==> src/rtl/dmem_arbiter.sv <==
// Two-port arbiter and access sequencer in front of the single-port data memory.
// Define DMEM_ARB_RR_EN for round-robin arbitration; otherwise fixed priority with starvation relief.
module dmem_arbiter #(
    parameter int DEPTH    = 1024,
    parameter int MAX_WAIT = 8
) (
    input  logic        clk,
    input  logic        rst,
    input  logic        p0_req,
    input  logic        p0_we,
    input  logic [31:0] p0_addr,
    input  logic [31:0] p0_wdata,
    input  logic        p1_req,
    input  logic        p1_we,
    input  logic [31:0] p1_addr,
    input  logic [31:0] p1_wdata,
    output logic        p0_gnt,
    output logic        p1_gnt,
    output logic        p0_rvalid,
    output logic        p1_rvalid,
    output logic [31:0] p0_rdata,
    output logic [31:0] p1_rdata,
    output logic        p0_err,
    output logic        p1_err,
    output logic        mem_we,
    output logic [31:0] mem_a,
    output logic [31:0] mem_wd,
    input  logic [31:0] mem_rd
);

    logic        w_p0_in;
    logic        w_p1_in;
    logic        w_p1_wins;
    logic        r_p0_rvalid, r_p1_rvalid;
    logic        r_p0_err, r_p1_err;
    logic [31:0] r_p0_rdata, r_p1_rdata;

    assign w_p0_in = (p0_addr < 32'(DEPTH));
    assign w_p1_in = (p1_addr < 32'(DEPTH));

`ifdef DMEM_ARB_RR_EN
    // r_last: 0 = port 0 accepted most recently, 1 = port 1.
    logic r_last;

    assign w_p1_wins = !r_last;

    always_ff @(posedge clk) begin
        // NOTE: sequential state uses non-blocking assignments so every flop samples pre-edge values.
        if (rst) begin
            r_last <= 1'b1;
        end else if (p0_gnt) begin
            r_last <= 1'b0;
        end else if (p1_gnt) begin
            r_last <= 1'b1;
        end
    end
`else
    localparam int              WAIT_W   = $clog2(MAX_WAIT + 1);
    localparam logic [WAIT_W-1:0] WAIT_SAT = WAIT_W'(MAX_WAIT);

    logic [WAIT_W-1:0] r_wait1;

    assign w_p1_wins = (r_wait1 == WAIT_SAT);

    always_ff @(posedge clk) begin
        // NOTE: sequential state uses non-blocking assignments so every flop samples pre-edge values.
        if (rst || !p1_req || p1_gnt) begin
            r_wait1 <= '0;
        end else if (r_wait1 != WAIT_SAT) begin
            r_wait1 <= r_wait1 + 1'b1;
        end
    end
`endif

    always_comb begin
        // NOTE: every output gets a default first so no path leaves it unassigned (no latch).
        p0_gnt = 1'b0;
        p1_gnt = 1'b0;
        if (!rst) begin
            p1_gnt = p1_req & (!p0_req | w_p1_wins);
            p0_gnt = p0_req & !p1_gnt;
        end
    end

    always_comb begin
        mem_we = 1'b0;
        mem_a  = '0;
        mem_wd = '0;
        if (p0_gnt) begin
            mem_we = p0_we & w_p0_in;
            mem_a  = p0_addr;
            mem_wd = p0_wdata;
        end else if (p1_gnt) begin
            mem_we = p1_we & w_p1_in;
            mem_a  = p1_addr;
            mem_wd = p1_wdata;
        end
    end

    // Responses are rebuilt every cycle, so an idle port drops back to all-zero.
    always_ff @(posedge clk) begin
        if (rst) begin
            r_p0_rvalid <= 1'b0;
            r_p0_err    <= 1'b0;
            r_p0_rdata  <= '0;
            r_p1_rvalid <= 1'b0;
            r_p1_err    <= 1'b0;
            r_p1_rdata  <= '0;
        end else begin
            r_p0_rvalid <= p0_gnt;
            r_p0_err    <= p0_gnt & !w_p0_in;
            r_p0_rdata  <= (p0_gnt && !p0_we && w_p0_in) ? mem_rd : 32'h0;
            r_p1_rvalid <= p1_gnt;
            r_p1_err    <= p1_gnt & !w_p1_in;
            r_p1_rdata  <= (p1_gnt && !p1_we && w_p1_in) ? mem_rd : 32'h0;
        end
    end

    assign p0_rvalid = r_p0_rvalid;
    assign p0_err    = r_p0_err;
    assign p0_rdata  = r_p0_rdata;
    assign p1_rvalid = r_p1_rvalid;
    assign p1_err    = r_p1_err;
    assign p1_rdata  = r_p1_rdata;

endmodule
==> config.mk <==
export PLATFORM = asap7
export DESIGN_NAME = dmem_arbiter
export DESIGN_NICKNAME = d
export VERILOG_FILES = /design/src/rtl/dmem_arbiter.sv
export SDC_FILE = /design/constraint.sdc
export NUM_CORES = 1
export LEC_CHECK = 0
export BUFFER_PORTS_ARGS = -buffer_cell BUFx2_ASAP7_75t_R
export CAP_MARGIN = 20
export CORE_MARGIN = 1.2
export CORE_UTILIZATION = 30
export CORNER = WC
export DETAILED_ROUTE_END_ITERATION = 7
export GPL_ROUTABILITY_DRIVEN = 0
export GPL_TIMING_DRIVEN = 0
export PLACE_DENSITY_LB_ADDON = 0.05
export SLEW_MARGIN = 20
export SYNTH_ARGS = -nofsm -noshare
export SYNTH_HDL_FRONTEND = slang
export SYNTH_SLANG_ARGS = --single-unit
==> constraint.sdc <==
# times in ps, capacitances in fF
create_clock -name clk -period 494 [get_ports clk]
set_input_delay 24.7 -clock clk [delete_from_list [all_inputs] [get_ports clk]]
set_output_delay 24.7 -clock clk [all_outputs]
set_load 2 [all_outputs]
==> results.cfg, run 1 <==
[placed_design]
portBuffers = 300
place_area_um2 = 70.76
hpwl_um = 1458
pre_cts_ws_ps = -11.08
dp.cells = 733

[floorplan]
fp-row-count = 45
start_util_pct = 30.79
die_height_um = 14.82
die-area_um2 = 219.6
coreArea_um2 = 150.2
io_pins = 301
die_w_um = 14.82

[global_route]
grt_overflow = 0
track_usage_pct = 9.636
grt_max_degree = 14
grt_pass1_wl_um = 2612
grt_pass1_vias = 5217

[cts]
cts_buffer_depth = 2
cts_buffers = 9
clock_sinks = 72
path_clk_slew_ps = 38
ctsRootBufferMaster = BUFx4
cts_tree = built
clk_latency_ps = 92
htreeDepth = 3

[timing]
tightest_slew_ps = 78.04
finalSetupViolCount = 66
final.min_clock_period_ps = 518.3
slew_violations = 0
fmax_mhz = 1929
period_share_pct = 104.9
hold_viol = 0
rsz0062_at_grt = yes
max_slew_margin_pct = 75.61
setup_slack_ps = -24.34
skew_ps = 7.092

[synthesis]
yosysUniqueCellTypes = 24
synth_simple_gate_area_share_pct = 20.67
synthArstFlopShare_pct = 0
synth_common_cells = 75 x INVx1, 72 x DFFHQNx1, 56 x AO22x1
ys.flop_type = DFFHQNx1
synth_area_leaders = DFFHQNx1 45%, AO22x1 16%, AND4x1 9.9%
synth_compound_gate_area_share_pct = 20.17
netlist_area_um2 = 46.26
avgSynthCellArea_um2 = 0.1349
synth.ff_latch_count = 72
yosys.area.top_type = DFFHQNx1
synth_comb_area_leader = simple AND/OR/NAND/NOR gates
synth_nets = 509
synth_xor_area_share_pct = 0.3467
seq_area_frac_synth_pct = 45.38
syn_inst = 343
synth_top_area_share_pct = 45.38
synthAdderAreaFrac_pct = 0
synth_most_common_cell = INVx1
ys_warn_count = 1

[drt]
drtPass1Iterations = 2
wire_per_inst_um = 2.139
drtAntennaViolNets = 0
routed_wl_um = 1795
drt_iter0_drc = 53
vias = 5051
m3_length_um = 739
wl_m4_um = 304
drc = 0
via_per_inst = 6.020
wl_m2_um = 573

[pwr]
ir_drop_mv = 1.549
power_density_nw_per_um2 = 3924
p_leak_nw = 1163

[critical_path]
critical_path_class = flop to output port
required_ps = 469
worstPathMaxFanout = 5
max_stage_delay_ps = 88
crit_chain = INVx1 -> OR4x1 -> OA211x2 -> BUFx6f -> BUFx12f -> BUFx12f -> AO22x2 -> BUFx6f
worst_setup_path_end_kind = output port
cp.arrival_ps = 494
start_kind = flop
slowest_stage = DFFHQNx1

[final_layout]
drive_gt1_share_pct = 63.68
fin_cells = 839
antenna_cells = 0
final_util_pct = 54.41
num-nets-final = 910
multi_input_area_um2 = 19.06
final-seq-area_um2 = 21.00
fillers = 799
final_cell_area_um2 = 81.75
synthToLayoutAreaGrowth_pct = 76.71

[run_status]
violations = negative setup slack
status = finished with violations

[hold_path]
hp-class = primary input to flop

[flow_run]
max_cap_viol_count = 0
worst max-delay path, delay by kind of cell, from the launching register on:
family,cells,cell delay [ps]
buf+inv,5,141
compound gates,2,101
flops,1,88
simple gates,1,66
area by class of cell:
| class | instances | share of cell area, % |
|---|---|---|
| repair buffers | 390 | 36.37 |
| flip-flops and latches | 72 | 25.68 |
| multi-input cells | 162 | 23.31 |
| plain buffers | 34 | 4.477 |
| inverters | 75 | 4.013 |
| well taps | 90 | 3.210 |
| clock buffers | 13 | 2.586 |
| clock inverters | 3 | 0.3567 |
per-stage QoR:
step / TNS, ps / hold slack [ps] / power (mW)
after floorplan: 0 / 17.70 / 0.1618
after global placement: -52.75 / 49.37 / 0.1927
after detailed placement: -81.71 / 50.21 / 0.1930
after CTS: -1084 / 0.6207 / 0.3210
after global routing: -2396 / 2.612 / 0.3291
final: -1107 / 3.463 / 0.3208
final timing paths:
kind,startpoint,to,slack (ps),depth (start not counted)
max,r_wait1[1]$_SDFFE_PP0P_,mem_a[29],-24,8
min,p1_we,p1_rdata[10]$_SDFF_PP0_,3,4
max reg2reg,r_wait1[1]$_SDFFE_PP0P_,p1_rdata[1]$_SDFF_PP0_,51,8
min reg2reg,r_wait1[3]$_SDFFE_PP0P_,r_wait1[3]$_SDFFE_PP0P_,102,2
what timing repair did:
action | 4_1_cts | 5_1_grt
endpoints found under the setup margin | 67 | 67
hold buffers | 73 | 0
hold endpoints to repair | 69 | 0
setup buffers | 10 | 4
gates cloned | 2 | 1
gates resized for setup | 39 | 15
pin swaps | 12 | 10
layout by cell type, fill, tap and decap left out, types with 2 or more instances in the layout:
master / instances
AND4x1: 45
AND2x2: 4
AO22x1: 56
OR5x1: 4
OA211x2: 2
BUFx12f: 6
INVx1: 75
BUFx4: 9
BUFx2: 386
DFFHQNx1: 72
AOI211x1: 2
NOR3x1: 2
AND4x2: 20
OR3x1: 5
BUFx4f: 3
OR4x1: 7
BUFx3: 16
BUFx6f: 14
BUFx24: 2
AO22x2: 8
AND3x1: 2
cells by family after synthesis:
| group | Yosys count |
|---|---|
| flops | 72 |
| simple gates | 91 |
| xor+xnor | 1 |
| compound gates | 70 |
| buf+inv | 109 |
state kept, by name (all words and copies together), names as in the netlist:
| signal | count |
|---|---|
| r_wait1 | 4 |
| p0_rvalid | 1 |
| p1_rvalid | 1 |
| p1_rdata | 32 |
| p0_rdata | 32 |
| p1_err | 1 |
| p0_err | 1 |
metal layers:
layer	vias to the layer above	track usage (%)
M7	-	0
M6	0	0
M5	2	5.921
M4	168	7.812
M3	421	17.35
M2	2429	16.91
M1	2031	-
power by group:
part | internal (mW) | total, mW | switching (mW)
clock network | 0.0698 | 0.121 | 0.0509
logic | 0.0374 | 0.0644 | 0.0260
registers | 0.135 | 0.136 | 0.000140
total | 0.243 | 0.321 | 0.0770
(Power assumes the default switching activity.)
==> run 2: changes to the inputs <==
--- a/config.mk
+++ b/config.mk
@@ -18,3 +18,4 @@
 export SYNTH_ARGS = -nofsm -noshare
 export SYNTH_HDL_FRONTEND = slang
 export SYNTH_SLANG_ARGS = --single-unit
+export TNS_END_PERCENT = 5
==> run 2 against run 1 <==
The flow still finishes with violations (negative setup slack). Sequential cell count stayed put. First-iteration DRC count decreased by 26%. Hold slack worse by 1.3 ps. Clock power is essentially flat. Via count decreased by 0.91%. Clock-buffer cell count stayed put. Die area is the same. Setup slack lost 0.12 ps. Non-clock buffer count decreased by 2. Critical path depth unchanged. Sequential power barely moved. Power shrank 0.25%.
==> results.cfg, run 2 (synthesized netlist as in run 1, its figures left out) <==
[timing]
fmax_mhz = 1929
rsz0062_at_grt = yes
final.min_clock_period_ps = 518.5
setup_slack_ps = -24.46
slew_violations = 0
skew_ps = 7.096
max_slew_margin_pct = 75.33
fin_setup_tns_ps = -1126
tightest_slew_ps = 78.94
finalSetupViolCount = 65
hold_viol = 0
period_share_pct = 105.0

[critical_path]
critical_path_class = flop to output port
worst_setup_path_end_kind = output port
slowest_stage = DFFHQNx1
cp.arrival_ps = 494
crit_chain = INVx1 -> OR4x1 -> OA211x2 -> BUFx6f -> BUFx12f -> BUFx12f -> AO22x2 -> BUFx6f
worstPathMaxFanout = 5
reg2reg_depth = 8
required_ps = 469
start_kind = flop
max_stage_delay_ps = 88

[run_status]
status = finished with violations
violations = negative setup slack

[final_layout]
fin_cells = 837
multi_input_area_um2 = 19.06
antenna_cells = 0
final_common_cell = BUFx2
num-nets-final = 908
final_util_pct = 54.09
fillers = 803
final_cell_area_um2 = 81.27
synthToLayoutAreaGrowth_pct = 75.67
final-seq-area_um2 = 21.00
drive_gt1_share_pct = 63.59
layout.cells.most_common_list = 387 x BUFx2, 75 x INVx1, 72 x DFFHQNx1

[cts]
htreeDepth = 3
ctsRootBufferMaster = BUFx4
cts_buffers = 9
clk_latency_ps = 93
cts_buffer_depth = 2
clock_sinks = 72
path_clk_slew_ps = 38
cts_tree = built

[pwr]
p_int_uw = 242.0
power_density_nw_per_um2 = 3937
p_sw_uw = 76.80
comb_power_share_pct = 19.9
pwr-share-clk_pct = 37.7
seqPwrFrac_pct = 42.4
p_sw_share_pct = 24.00
ir_drop_mv = 1.549
p_leak_nw = 1144

[hold_path]
holdPathStages = 4
hp-class = primary input to flop

[global_route]
use_m2_pct = 16.90
grt_busiest_layer = M3
grt_util_m4_pct = 7.812
grt_util_m3_pct = 17.36
grt_pass1_wl_um = 2612
track_usage_pct = 9.636
grt_pass1_vias = 5218
grt_overflow = 0
grt_max_degree = 14

[drt]
vias = 5005
m3_length_um = 733
via_per_inst = 5.980
drtAntennaViolNets = 0
wl_m2_um = 571
drtPass1Iterations = 3
drt_iter0_drc = 39
wire_per_inst_um = 2.140
drc = 0
wl_m4_um = 308
routed_wl_um = 1791

[placed_design]
hpwl_um = 1458
dp.cells = 733
portBuffers = 300
place_area_um2 = 70.76

[floorplan]
die_w_um = 14.82
io_pins = 301
die-area_um2 = 219.6
coreArea_um2 = 150.2
fp-row-count = 45
start_util_pct = 30.79
die_height_um = 14.82

[flow_run]
max_cap_viol_count = 0
==> run 2: worst paths after layout <==
check / startpoint / slack (ps) / to
hold reg to reg: r_wait1[3]$_SDFFE_PP0P_ / 103 / r_wait1[3]$_SDFFE_PP0P_
hold / removal: p1_we / 2 / p1_rdata[10]$_SDFF_PP0_
setup reg to reg: r_wait1[1]$_SDFFE_PP0P_ / 51 / p1_rdata[1]$_SDFF_PP0_
setup / recovery: r_wait1[1]$_SDFFE_PP0P_ / -24 / mem_a[24]
==> run 2: layer usage <==
metal	vias up	share of wire, %
M4	169	17
M6	0	0
M7	-	0
M3	419	41
M1	2027	-
M5	2	9.9
M2	2388	32
==> run 2: repair_timing <==
item                                   4_1_cts  5_1_grt
endpoints found under the hold margin       69        0
resized for setup                           39        6
hold buffers                                73        0
cloned                                       2        0
pin swaps                                   12        9
setup buffers                               10        3
setup endpoints to repair                   67       67
==> run 2: metrics by stage <==
stage / hold slack [ps] / total power [mW] / setup slack, ps
2_1_floorplan: 17.70 / 0.1618 / 87.93
3_3_place_gp: 49.37 / 0.1927 / -7.321
3_5_place_dp: 50.21 / 0.1930 / -11.08
4_1_cts: 0.6207 / 0.3210 / -22.38
5_1_grt: 2.612 / 0.3284 / -40.48
6_report: 2.146 / 0.3200 / -24.46
==> run 2: worst max-delay path: cells and delay by family, from the launching register on <==
family	cells	cell delay (ps)
flip-flops	1	88
AO/OA/AOI/OAI	2	100
AND/OR/NAND/NOR	1	66
buffers and inverters	5	141
==> run 2: layout make-up <==
class                   count  area share, %
plain buffers              34          4.503
clock buffers              13          2.601
clock inverters             3         0.3588
inverters                  75          4.037
multi-input cells         162          23.45
flip-flops and latches     72          25.83
well taps                  90          3.229
repair buffers            388          35.99
==> run 2: power by group through the flow <==
stage                     sequential (mW)  clock (mW)  combinational, mW
after global placement              0.141           0             0.0513
after CTS                           0.136       0.122             0.0632
after detailed placement            0.141           0             0.0516
after global routing                0.136       0.126             0.0666
after floorplan                     0.141           0             0.0204
final                               0.136       0.121             0.0636
